--- src/rtl/mult_pkg.sv ---
// Shared constants for the sequential shift-add multiplier: FSM encoding and
// iteration count.
package mult_pkg;

  localparam logic [1:0] ST_IDLE = 2'd0;
  localparam logic [1:0] ST_RUN  = 2'd1;
  localparam logic [1:0] ST_DONE = 2'd2;

  localparam int MULT_ITER = 8;

endpackage

--- src/rtl/carrySellect8.sv ---
// 8-bit carry-select adder: the low nibble ripples, and the high nibble is
// precomputed for both carry values and then selected by the low carry-out.
module carrySellect8 (
  input  logic [7:0] inp1,
  input  logic [7:0] inp2,
  input  logic       carryIn,
  output logic [7:0] sum,
  output logic       carryOut
);

  logic [4:0] lo;
  logic [4:0] hi0;
  logic [4:0] hi1;

  always_comb begin
    lo  = {1'b0, inp1[3:0]} + {1'b0, inp2[3:0]} + {4'b0, carryIn};
    hi0 = {1'b0, inp1[7:4]} + {1'b0, inp2[7:4]};
    hi1 = {1'b0, inp1[7:4]} + {1'b0, inp2[7:4]} + 5'd1;
  end

  assign sum      = {(lo[4] ? hi1[3:0] : hi0[3:0]), lo[3:0]};
  assign carryOut = lo[4] ? hi1[4] : hi0[4];

endmodule

--- src/rtl/seq_mult8.sv ---
// Sequential 8x8 unsigned shift-add multiplier built around carrySellect8.
// It does one add-and-shift per clock and has a start/busy/done handshake.
module seq_mult8
  import mult_pkg::*;
#(
  parameter int WIDTH = 8,
  parameter int CNT_W = 4
) (
  input  logic               clk,
  input  logic               rst_n,
  input  logic               start,
  input  logic [WIDTH-1:0]   a,
  input  logic [WIDTH-1:0]   b,
  output logic               busy,
  output logic               done,
  output logic [2*WIDTH-1:0] product
);

  localparam logic [CNT_W-1:0] LAST_CNT = CNT_W'(MULT_ITER - 1);

  logic [1:0]       state;
  logic [WIDTH-1:0] acc;
  logic [WIDTH-1:0] mq;
  logic [WIDTH-1:0] mcand;
  logic [CNT_W-1:0] count;

  logic [WIDTH-1:0] addend;
  logic [WIDTH-1:0] sum;
  logic             cout;

  assign addend = mq[0] ? mcand : '0;

  carrySellect8 u_adder (
    .inp1     (acc),
    .inp2     (addend),
    .carryIn  (1'b0),
    .sum      (sum),
    .carryOut (cout)
  );

  // The adder carry-out becomes the new MSB of acc, so nothing is lost on the
  // right shift and the 16-bit product is always exact.
  always_ff @(posedge clk or negedge rst_n) begin
    if (!rst_n) begin
      state   <= ST_IDLE;
      acc     <= '0;
      mq      <= '0;
      mcand   <= '0;
      count   <= '0;
      product <= '0;
    end else begin
      case (state)
        ST_IDLE, ST_DONE: begin
          if (start) begin
            mcand <= a;
            mq    <= b;
            acc   <= '0;
            count <= '0;
            state <= ST_RUN;
          end else begin
            state <= ST_IDLE;
          end
        end
        ST_RUN: begin
          acc   <= {cout, sum[WIDTH-1:1]};
          mq    <= {sum[0], mq[WIDTH-1:1]};
          count <= count + CNT_W'(1);
          if (count == LAST_CNT) begin
            // The product register is loaded on the final iteration, so it
            // holds its value through IDLE even after acc/mq are recaptured.
            product <= {cout, sum, mq[WIDTH-1:1]};
            state   <= ST_DONE;
          end
        end
        default: state <= ST_IDLE;
      endcase
    end
  end

  assign busy = (state == ST_RUN);
  assign done = (state == ST_DONE);

endmodule

--- config.mk ---
export PLATFORM = ihp-sg13g2
export DESIGN_NAME = seq_mult8
export DESIGN_NICKNAME = d
export VERILOG_FILES = /design/src/rtl/mult_pkg.sv /design/src/rtl/carrySellect8.sv /design/src/rtl/seq_mult8.sv
export SDC_FILE = /design/constraint.sdc
export NUM_CORES = 1
export LEC_CHECK = 0
export BUFFER_PORTS_ARGS = -buffer_cell sg13g2_buf_2
export CORE_MARGIN = 18
export CORE_UTILIZATION = 56
export DETAILED_ROUTE_END_ITERATION = 12
export PLACE_DENSITY = 0.83
export SLEW_MARGIN = 0
export SYNTH_ARGS = -nofsm -noshare
export SYNTH_HDL_FRONTEND = slang
export SYNTH_SLANG_ARGS = --single-unit
export TNS_END_PERCENT = 20
--- constraint.sdc ---
create_clock -name clk -period 1.3 [get_ports clk]
set_input_delay 0.065 -clock clk [delete_from_list [all_inputs] [get_ports clk]]
set_output_delay 0.065 -clock clk [all_outputs]
set_load 0.005 [all_outputs]
Word-level counts from Yosys, hierarchy flattened
Index checks and enable logic that the tools add are counted.
{"block": "op_classes", "n_mux": 12, "order_cmp": 0, "bitwise_logic": 0, "n_addsub": 4, "mul": 0, "div": 0, "n_reduce_logical": 6, "shifts": 0, "eq_ne": 5}
{"op": "$pmux W8 S2", "count": 2}
{"op": "$mux W8", "count": 3}
{"op": "$add A4 B4 Y5", "count": 2}
{"op": "$mux W4", "count": 2}
{"op": "$pmux W4 S2", "count": 1}
{"op": "$reduce_and A2 Y1", "count": 3}
{"op": "$add A5 B1 Y5 const B", "count": 1}
{"op": "$add A4 B1 Y4 const B", "count": 1}
{"op": "$eq A4 B3 Y1 const B", "count": 1}
{"op": "$pmux W2 S2", "count": 1}
{"op": "$eq A2 B1 Y1 const B", "count": 1}
{"op": "$eq A2 B2 Y1 const B", "count": 1}
{"op": "$logic_not A2 Y1", "count": 1}
{"op": "$mux W1", "count": 2}
{"op": "$mux W2", "count": 1}
{"op": "$ne A2 B1 Y1 const B", "count": 1}
{"op": "$ne A2 B2 Y1 const B", "count": 1}
{"op": "$reduce_bool A2 Y1", "count": 1}
{"op": "$reduce_or A2 Y1", "count": 1}
{"block": "word_totals", "rom_bits": 0, "latch_bits": 0, "register_bits": 46, "mem_bits_rw": 0, "memories": 0}

Depth between registers and ports, before layout
Gate-level depths: netlist (run 1).
{"block": "depth", "ltp_word": 5, "depth_mapped": 8, "depth_no_buf": 7}

Modules after synthesis
From an unflattened synthesis (run 1), not the netlist that was laid out.
{"block": "hier_totals", "cells_unflattened": 225, "hier_area_um2": 4350.8}
{"module": "seq_mult8", "seq_area_each_um2": 2253.5, "cells_per_inst": 148, "area_each_um2": 3565.3, "instances": 1}
{"module": "carrySellect8", "seq_area_each_um2": 0.0, "cells_per_inst": 77, "area_each_um2": 785.5, "instances": 1}

Worst setup path after synthesis (run 1)
OpenSTA, ideal clock, no wires.
{"block": "synth_path", "path_type": "reg2reg", "startpoint": "register acc[4]", "endpoint": "register acc[6]", "setup_time_ns": 0.128, "synth_period_minus_slack_ns": 1.173, "arrival_time_ns": 1.045, "path_slack_ns": 0.127, "required_ns": 1.172, "path_stages_with_launch": 8, "path_buffers": 0, "cell_sequence": "dfrbpq_1 -> nand3_1 -> a221oi_1 -> or3_1 -> nand3_1 -> xnor2_1 -> xnor2_1 -> o21ai_1"}
{"block": "synth_via", "elab_chain_len": 4}
{"item": "start: declaration", "line": "seq_mult8.sv:22", "rtl": "logic [WIDTH-1:0] acc;"}
{"item": "start signal: assignment", "line": "seq_mult8.sv:65", "rtl": "acc <= {cout, sum[WIDTH-1:1]};"}
{"item": "$add A4 B4 Y5 *", "line": "carrySellect8.sv:17, carrySellect8.sv:18"}
{"item": "$add A5 B1 Y5", "line": "carrySellect8.sv:18", "rtl": "hi1 = {1'b0, inp1[7:4]} + {1'b0, inp2[7:4]} + 5'd1;"}
{"item": "$mux W4 *", "line": "carrySellect8.sv:21", "rtl": "assign sum = {(lo[4] ? hi1[3:0] : hi0[3:0]), lo[3:0]};"}
{"item": "$pmux W8 S2 *", "line": "seq_mult8.sv:52", "rtl": "case (state)"}
Every way passes the cells marked *; elsewhere a longest branch is shown, timed or not.
A chain may end at the register's enable or synchronous reset.

Worst setup path in the final report (run 1)
{"block": "layout_path", "startpoint": "register acc[4]", "endpoint": "register product[15]"}
{"block": "layout_via", "elab_chain_len": 3}
{"item": "$add A4 B4 Y5 *", "line": "carrySellect8.sv:17, carrySellect8.sv:18"}
{"item": "$add A5 B1 Y5", "line": "carrySellect8.sv:18"}
{"item": "$mux W1 *", "line": "carrySellect8.sv:22", "rtl": "assign carryOut = lo[4] ? hi1[4] : hi0[4];"}
{"item": "end signal: assignment", "line": "seq_mult8.sv:71", "rtl": "product <= {cout, sum, mq[WIDTH-1:1]};"}
{"item": "end: declaration", "line": "seq_mult8.sv:16", "rtl": "output logic [2*WIDTH-1:0] product"}
Marked as above.

==> impl_metrics.ini, run 1 <==
[die]
die_area_um2 = 14800
core_um2 = 7070
chipWidth_um = 122
die_h_um = 122
start_util_pct = 58.0
pin_count = 37
rows = 22
taps = 0

[cts]
cts_root_buf = buf_4
cts_tree = done
h-tree-depth = 3
cts_buffer_depth = 2
cts_buffers = 9
cts_sinks = 46
clk_latency_ns = 0.23
clkTransAtPathRegs_ns = 0.05

[synthesis]
syn_area_um2 = 4100
ys.warnings.count = 1
ys_seq_area_share_pct = 55.0
synthDistinctLibCells = 25
synth_cells = 237
synth_fp_nets = 256
syn_avg_cell_area_um2 = 17.3
synth_seq_cells = 46

[layout]
diodes = 0
drive_gt1_share_pct = 20.4
seqCellArea_um2 = 2270
fill_cells = 359
multi_input_area_um2 = 1740
nets = 328
area_growth_pct = 17.9

[power_and_ir_drop]
leakagePower_nw = 164
pwr_density_cell_nw_per_um2 = 1060
ir_worst_vdd_mv = 4.43

[place]
post-place-ws_ns = 0.0242
port_buffers = 36
place_hpwl_mm = 5.23
place_congestion = 0.473

[setup_path]
worstPathMaxFanout = 3
crit_path_top_delay_cell = dfrbpq_2
end_kind = flip-flop
critPathBufInv = 0
startpoint_type = flip-flop
slowest_delay_ns = 0.21
cp_cell_sequence = nand3_1, a21oi_2, mux2_1, xnor2_1, nor3_2, a22oi_1, o21ai_1
crit_arrival_ns = 1.40
path_class = flip-flop to flip-flop
critPathRequiredTime_ns = 1.39
critical_path.top_delay_family = compound AO/OA/AOI/OAI gates

[global_routing]
grt_first_pass_wirelength_mm = 10.5
grt_pass1_vias = 1834
grt_usage_pct = 6.58
grt_start_max_net_pins = 9
overflow = 0
antenna_found_initial = 0

[timing]
tightest_slew_ns = 0.244
rsz0062_at_grt = yes
max_clock_freq_ghz = 0.764
finClkSkew_ns = 0.00700
finalCriticalPeriod_ns = 1.31
tns_ns = -0.00874
setup_ws_ns = -0.00874
final_max_slew_viol_count = 0
fin_crit_sh_pct = 101
hold_violations = 0
relSlewSlack_pct = 90.3
setup_violations = 1
drv_fanout = 0

[route]
drt_wl_total_mm = 6.64
num_vias = 1781
drc = 0
antenna_left = 0
dr.first_iter.drc_count = 51
wire_per_inst_um = 21.5
vias_per_cell = 5.76
dr.pass1.iters = 4

[outcome]
status = finished, violations left
violations = negative setup slack

[job]
drv_cap = 0

[min_path]
hold_class = primary input to flip-flop
-- registers in the layout (all words and copies together) (netlist names) --
| name | flops |
|---|---|
| product | 16 |
| mcand | 8 |
| acc | 8 |
| count | 4 |
| state | 2 |
| mq | 8 |
-- per-layer routing --
metal	part of all wire [%]	routed length (µm)	global-route usage (%)	vias up
Metal2	54	3570	15.8	780
Metal1	-	-	-	981
Metal4	1.6	107	0	0
Metal3	45	2970	11.0	20
Metal5	0	0	0	-
-- final timing paths --
| check | start | end | slack, ns | cells after the start |
|---|---|---|---|---|
| max | acc[4] | product[15] | -0.009 | 7 |
| min | a[7] | mcand[7] | 0.03 | 2 |
| max reg2reg | acc[4] | product[15] | -0.009 | 7 |
| min reg2reg | product[10] | product[10] | 0.29 | 2 |
| max in group asynchronous | rst_n | product[6] | 0.79 | 3 |
| min in group asynchronous | rst_n | mcand[2] | 0.07 | 1 |
-- kinds of logic (layout without fill, tap and decap cells) --
group	Yosys count	after routing	share of synthesized area, %
DFF	46	46	55.0
AOI/OAI and AO/OA	59	59	13.7
and+or+nand+nor	87	87	17.3
muxes	14	14	6.20
xor gates and xnor gates	14	14	4.96
buffers and inverters	17	89	2.79
-- worst register-to-register path: stages, from the launching register on --
cell,delay (ns)
dfrbpq_2,0.21
nand3_1,0.14
a21oi_2,0.11
mux2_1,0.18
xnor2_1,0.12
nor3_2,0.16
a22oi_1,0.14
o21ai_1,0.13
-- cell usage in the layout (no fill, tap or decap), drive strengths merged --
cell	n
buf	75
dfrbpq	46
nand2	44
o21ai	41
nor2	14
mux2	14
a21oi	11
and2	10
inv	10
xnor2	7
xor2	7
nand3	6
dlygate4sd3	4
a221oi	3
nand2b	3
nor3	3
nor2b	2
a22oi	2
a21o	2
and3	2
or3	1
or2	1
nand3b	1
-- power breakdown --
| part | total [mW] | internal, mW | switching (mW) |
|---|---|---|---|
| clock | 0.557 | 0.259 | 0.298 |
| sequential | 3.06 | 2.77 | 0.290 |
| combinational | 1.49 | 0.716 | 0.778 |
| total | 5.11 | 3.75 | 1.37 |
-- repair_timing --
action                                  4_1_cts  5_1_grt
hold buffers                                  3        1
setup buffers                                 0        1
endpoints found under the hold margin         3        1
endpoints found under the setup margin        0        9
gates resized for setup                       0       12
-- through the flow --
stage               area, µm²  std cells  total power, mW  utilization [%]  hold WS, ns
detailed placement       4570        293             4.52             64.7        0.230
global placement         4570        293             4.46             64.7        0.226
floorplan                4100        237             3.98                -        0.161
finish                   4830        309             5.11             68.3       0.0272
CTS                      4760        307             5.08             67.4      0.00248
global route             4830        309             5.43             68.3      0.00369
-- synthesized netlist by cell type --
cell type  instances  area share, %
inv_1              7           0.93
nand2_1           44            7.8
mux2_1            14            6.2
nor2b_1            2           0.44
nor3_1             2           0.44
nand3b_1           1           0.31
a21oi_1           11            2.4
buf_2              2           0.44
a221oi_1           3            1.1
xor2_1             7            2.5
and3_1             2           0.62
nor3_2             1           0.40
or3_1              1           0.31
and2_1            10            2.2
nand2b_1           3           0.66
nand3_1            6            1.3
a22oi_1            2           0.53
dfrbpq_1          46             55
inv_2              1           0.18
xnor2_1            7            2.5
a21o_1             2           0.62
nor2_1            14            2.5
o21ai_1           41            9.1
or2_2              1           0.27
buf_1              7            1.2
-- final cells by class --
type,instances,share of cell area [%]
Sequential cell,46,47.0
Multi-Input combinational cell,174,36.0
Timing Repair Buffer,70,13.1
Clock buffer,9,2.71
Inverter,8,0.940
Clock inverter,2,0.226
Note: power is estimated with default switching activity, not from simulation.
==> run 2: changes to the inputs <==
--- a/config.mk
+++ b/config.mk
@@ -5,10 +5,10 @@
 export SDC_FILE = /design/constraint.sdc
 export NUM_CORES = 1
 export LEC_CHECK = 0
-export BUFFER_PORTS_ARGS = -buffer_cell sg13g2_buf_2
 export CORE_MARGIN = 18
-export CORE_UTILIZATION = 56
+export CORE_UTILIZATION = 61
 export DETAILED_ROUTE_END_ITERATION = 12
+export DONT_BUFFER_PORTS = 1
 export PLACE_DENSITY = 0.83
 export SLEW_MARGIN = 0
 export SYNTH_ARGS = -nofsm -noshare
==> run 2 against run 1 <==
Compared with the run above: the flow finishes with violations (max-fanout violations); hold slack worse by 0.0090 ns; clock-buffer cell count is the same; first-iteration DRC count rose by 63%; power decreased by 2.7%; sequential power about the same; clock skew rose by 0.00077 ns; non-clock buffer count shrank 33; worst setup slack better by 0.024 ns; sequential share of layout area grew 2.5 points; largest cell class unchanged; largest power group unchanged.
==> impl_metrics.ini, run 2 (synthesis gave the netlist of run 1 again) <==
[setup_path]
path_class = flip-flop to flip-flop
timing.rr.end = product[12]
ff2ff_path_depth = 7
end_kind = flip-flop
r2r-start = acc[1]
critPathRequiredTime_ns = 1.40
rrSetupSlack_ns = 0.02
crit_arrival_ns = 1.38
startpoint_type = flip-flop
worstPathMaxFanout = 4

[place]
port_buffers = 0
place_congestion = 0.478
dp.cells = 250
place_hpwl_mm = 4.69

[route]
wl_metal4_um = 98
dr.first_iter.drc_count = 83
wire_per_inst_um = 24.1
antenna_left = 0
drc = 0
dr.pass1.iters = 4
drt_wl_total_mm = 6.64
num_vias = 1685
vias_per_cell = 6.11
wl_metal3_mm = 2.96
drt-metal2-wl_mm = 3.58

[layout]
final_cell_mix = 43 x nand2_1, 42 x dfrbpq_1, 41 x o21ai_1
top_register = product
nets = 295
diodes = 0
area_growth_pct = 11.7
fin_cells = 276
fill_cells = 300
drive_gt1_share_pct = 7.61
largest_register_ffs = 16
final_common_cell = nand2_1

[power_and_ir_drop]
pwr_density_cell_nw_per_um2 = 1090
p_total_mw = 4.97
leakagePower_nw = 146
ir_worst_vdd_mv = 11.6

[cts]
cts_tree = done
h-tree-depth = 3
cts_buffer_depth = 2
cts_buffers = 9
cts_sinks = 46
clkTransAtPathRegs_ns = 0.05
clk_latency_ns = 0.23
cts_root_buf = buf_4

[min_path]
hold_class = primary input to flip-flop
hold_path_end = mq[3]
hold_depth = 3
min_from = b[3]

[die]
die_h_um = 118
pin_count = 37
core_um2 = 6480
rows = 21
chipWidth_um = 118
taps = 0
die_area_um2 = 13900
start_util_pct = 63.2

[global_routing]
grt_pass1_vias = 1740
overflow = 0
antenna_found_initial = 0
grt_first_pass_wirelength_mm = 10.6
grt_start_max_net_pins = 47
grt_usage_pct = 6.84

[timing]
finalCriticalPeriod_ns = 1.28
final_max_slew_viol_count = 0
fin_crit_sh_pct = 98.8
hold_violations = 0
relSlewSlack_pct = 86.6
tightest_slew_ns = 0.335
tns_ns = 0
max_clock_freq_ghz = 0.779
setup_violations = 0
drv_fanout = 1
finClkSkew_ns = 0.00777
hold_ws_ns = 0.0182
rsz0062_at_grt = yes

[job]
drv_cap = 0

[outcome]
violations = max-fanout violations
status = finished, violations left
[run 2: report_power, final]
part           internal [mW]  switching [mW]  total [mW]
Sequential              2.76           0.309        3.07
Clock                  0.259           0.307       0.566
Combinational          0.596           0.741        1.34
Total                   3.62            1.36        4.97
[run 2: worst max-delay path by stage]
stage | start | endpoint | slack [ns]
after global routing | acc[4] | product[15] | -0.07
final | acc[1] | product[12] | 0.02
after detailed placement | acc[1] | acc[4] | 0.02
after global placement | acc[4] | acc[7] | 0.06
after CTS | mcand[1] | product[12] | 0.001
after floorplan | acc[4] | acc[6] | 0.13
[run 2: what timing repair did]
item,CTS,global route
hold buffers,9,1
endpoints found under the setup margin,3,11
gates resized for setup,1,5
setup buffers,2,3
hold endpoints to repair,55,46
pin swaps,4,10
cloned,0,0
[run 2: stage by stage]
| stage | setup WS, ns | instance area [µm²] | utilization (%) |
|---|---|---|---|
| after floorplan | 0.127 | 4100 | - |
| after global placement | 0.0550 | 4190 | 64.7 |
| after detailed placement | 0.0169 | 4190 | 64.7 |
| after CTS | 0.00128 | 4490 | 69.4 |
| after global routing | -0.0702 | 4570 | 70.6 |
| final | 0.0156 | 4570 | 70.6 |
[run 2: critical path, cell delays in order (launching register included)]
cell,delay (ns)
dfrbpq_2,0.20
a22oi_1,0.17
o21ai_1,0.10
a21o_1,0.13
o21ai_1,0.21
nand2_2,0.11
xor2_1,0.12
o21ai_1,0.11
[run 2: layout make-up]
type	count	area [µm²]	share of cell area [%]
repair buffers	37	394	8.61
clock inverters	2	10.9	0.238
inverters	8	45.4	0.992
multi-input cells	174	1730	37.9
clock buffers	9	131	2.86
flip-flops and latches	46	2260	49.4
[run 2: per-layer routing]
layer	global-route usage, %	part of all wire (%)	up-vias
Metal1	-	-	921
Metal2	17.4	54	745
Metal3	10.8	45	19
Metal4	0	1.5	0
Metal5	0	0	-
==> run 3: changes to the inputs <==
--- a/config.mk
+++ b/config.mk
@@ -6,12 +6,14 @@
 export NUM_CORES = 1
 export LEC_CHECK = 0
 export CORE_MARGIN = 18
-export CORE_UTILIZATION = 61
+export CORE_UTILIZATION = 62
 export DETAILED_ROUTE_END_ITERATION = 12
 export DONT_BUFFER_PORTS = 1
+export MAX_ROUTING_LAYER = Metal4
 export PLACE_DENSITY = 0.83
 export SLEW_MARGIN = 0
 export SYNTH_ARGS = -nofsm -noshare
 export SYNTH_HDL_FRONTEND = slang
+export SYNTH_HIERARCHICAL = 1
 export SYNTH_SLANG_ARGS = --single-unit
 export TNS_END_PERCENT = 20
==> run 3 against run 2 <==
Compared with the run above: clock-buffer cell count rose by 5; maximum frequency fell by 4.2%; utilization rose by 2.0 points; wire length rose by 3.6%; synthesized area rose by 6.2%; the flow finishes with violations (max-fanout violations, negative setup slack); flip-flop and latch count did not move; die area rose by 3.1%.
==> impl_metrics.ini, run 3 <==
[outcome]
status = finished, violations left
violations = max-fanout violations, negative setup slack

[layout]
final_common_cell = dfrbpq_1
drive_gt1_share_pct = 10.0
area_growth_pct = 10.6
fill_cells = 286
top_register = product
final_cell_mix = 45 x dfrbpq_1, 41 x mux2_1, 27 x buf_1
design_area_um2 = 4810
largest_register_ffs = 16
diodes = 0
nets = 284

[synthesis]
synth_common_cells = 46 x dfrbpq_1, 41 x mux2_1, 20 x o21ai_1
ys_seq_area_share_pct = 51.8
synth_cells = 225
synthTopCellsByArea = dfrbpq_1 52%, mux2_1 17%, xnor2_1 4.3%
synth_top_area_share_pct = 51.8
yosysTopAreaCell = dfrbpq_1
synth_seq_cells = 46
yosysMostFrequentCell = dfrbpq_1
ys.warnings.count = 4
syn_area_um2 = 4350
synth-main-ff-cell = dfrbpq_1
syn_avg_cell_area_um2 = 19.3
synthDistinctLibCells = 30

[cts]
cts_sinks = 46
cts_buffers = 9
h-tree-depth = 3
clkTransAtPathRegs_ns = 0.05
cts_root_buf = buf_4
cts_tree = done
cts_buffer_depth = 2
clk_latency_ns = 0.23

[power_and_ir_drop]
leakagePower_nw = 145
pwr_density_cell_nw_per_um2 = 1220
ir_worst_vdd_mv = 10.4

[setup_path]
critPathRequiredTime_ns = 1.40
end_kind = flip-flop
timing.rr.end = acc[5]
rrSetupSlack_ns = -0.04
ff2ff_path_depth = 9
cp_cell_sequence = and2_1, a22oi_1, and2_1, a221oi_1, buf_2, o21ai_1, a22oi_1, nand2_1, o21ai_1
cp.depth = 9
path_class = flip-flop to flip-flop
slowest_delay_ns = 0.22
critPathBufInv = 1
crit_path_top_delay_cell = dfrbpq_2
critical_path.top_delay_family = compound AO/OA/AOI/OAI gates
crit_start = mq[0]
endpoint = acc[5]
crit_arrival_ns = 1.44
r2r-start = mq[0]
worstPathMaxFanout = 8
startpoint_type = flip-flop

[timing]
relSlewSlack_pct = 90.3
max_clock_freq_ghz = 0.746
drv_fanout = 1
final_max_slew_viol_count = 0
hold_violations = 0
rsz0062_at_grt = yes
setup_violations = 6
tightest_slew_ns = 0.244
hold_ws_ns = 0.0314
fin_crit_sh_pct = 103
finalCriticalPeriod_ns = 1.34
setup_ws_ns = -0.0401
finClkSkew_ns = 0.00799

[min_path]
hold_class = primary input to flip-flop

[die]
chipWidth_um = 120
start_util_pct = 65.6
core_um2 = 6630
die_h_um = 120
pin_count = 37
taps = 0
rows = 21
die_area_um2 = 14300

[route]
drc = 0
vias_per_cell = 6.20
wl_metal3_mm = 3.01
drt_wl_total_mm = 6.88
num_vias = 1673
wl_metal4_um = 100
dr.first_iter.drc_count = 80
antenna_left = 0
wire_per_inst_um = 25.5
drt-metal2-wl_mm = 3.77
dr.pass1.iters = 4

[global_routing]
grt_first_pass_wirelength_mm = 10.9
overflow = 0
grt_usage_pct = 9.73
antenna_found_initial = 0
grt_pass1_vias = 1693
grt_start_max_net_pins = 47

[place]
place_congestion = 0.585
port_buffers = 0
dpl-instance-area_um2 = 4400
place_hpwl_mm = 4.92
post-place-ws_ns = -0.0362

[job]
drv_cap = 0
[run 3: area by class of cell]
| type | instances | area [µm²] | area share (%) |
|---|---|---|---|
| clock buffers | 14 | 167 | 3.47 |
| multi-input cells | 157 | 1910 | 39.7 |
| flip-flops and latches | 46 | 2260 | 46.9 |
| tie cells | 3 | 21.8 | 0.452 |
| inverters | 12 | 65.3 | 1.36 |
| clock inverters | 2 | 10.9 | 0.226 |
| repair buffers | 36 | 381 | 7.92 |
[run 3: stage by stage]
stage	power, mW	utilization [%]	instances	setup TNS, ns
final	5.85	72.6	270	-0.132
after global routing	6.22	72.6	270	-1.20
after CTS	5.83	71.3	265	-0.0168
after detailed placement	5.14	66.3	239	-0.0545
after global placement	5.08	66.3	239	0
after floorplan	4.71	-	227	-0.0559
[run 3: timing repair]
action / 4_1_cts / 5_1_grt
resized for setup: 5 / 2
pin swaps: 5 / 8
setup buffers: 2 / 4
setup endpoints to repair: 6 / 10
endpoints found under the hold margin: 54 / 46
hold buffers: 8 / 1
[run 3: worst min-delay path by stage]
stage / from / slack, ns / depth (start not counted) / end
floorplan: rst_n / 0.16 / 0 / acc[0]
global placement: rst_n / 0.19 / 0 / count[3]
detailed placement: rst_n / 0.18 / 0 / count[3]
CTS: rst_n / -0.07 / 0 / count[3]
global route: rst_n / 0.03 / 1 / count[3]
finish: start / 0.03 / 2 / state[0]
[run 3: cell families (layout without fill, tap and decap cells)]
kind of cell,after synthesis,in the layout,share of synthesized area (%)
compound gates,40,40,9.13
buf+inv,21,64,4.55
other cells,1,3,0.167
xor+xnor,16,16,5.34
mux,41,41,17.1
flops,46,46,51.8
simple gates,60,60,11.9
[run 3: worst reg2reg max path, stage by stage, from the launching register on]
cell and delay (ns):
dfrbpq_2 0.22, and2_1 0.13, a22oi_1 0.11, and2_1 0.11
a221oi_1 0.20, buf_2 0.15, o21ai_1 0.07, a22oi_1 0.11
nand2_1 0.07, o21ai_1 0.04
[run 3: routing by layer]
metal | vias up | part of all wire [%] | global-route usage, %
Metal2 | 764 | 55 | 18.1
Metal3 | 21 | 44 | 10.7
Metal1 | 888 | - | -
Metal5 | - | 0 | -
Metal4 | 0 | 1.5 | 0.133
[run 3: where the power goes]
group / total (mW) / switching (mW) / internal (mW)
clock network: 0.622 / 0.319 / 0.302
registers: 3.19 / 0.339 / 2.85
logic: 2.04 / 0.970 / 1.07
total: 5.85 / 1.63 / 4.22
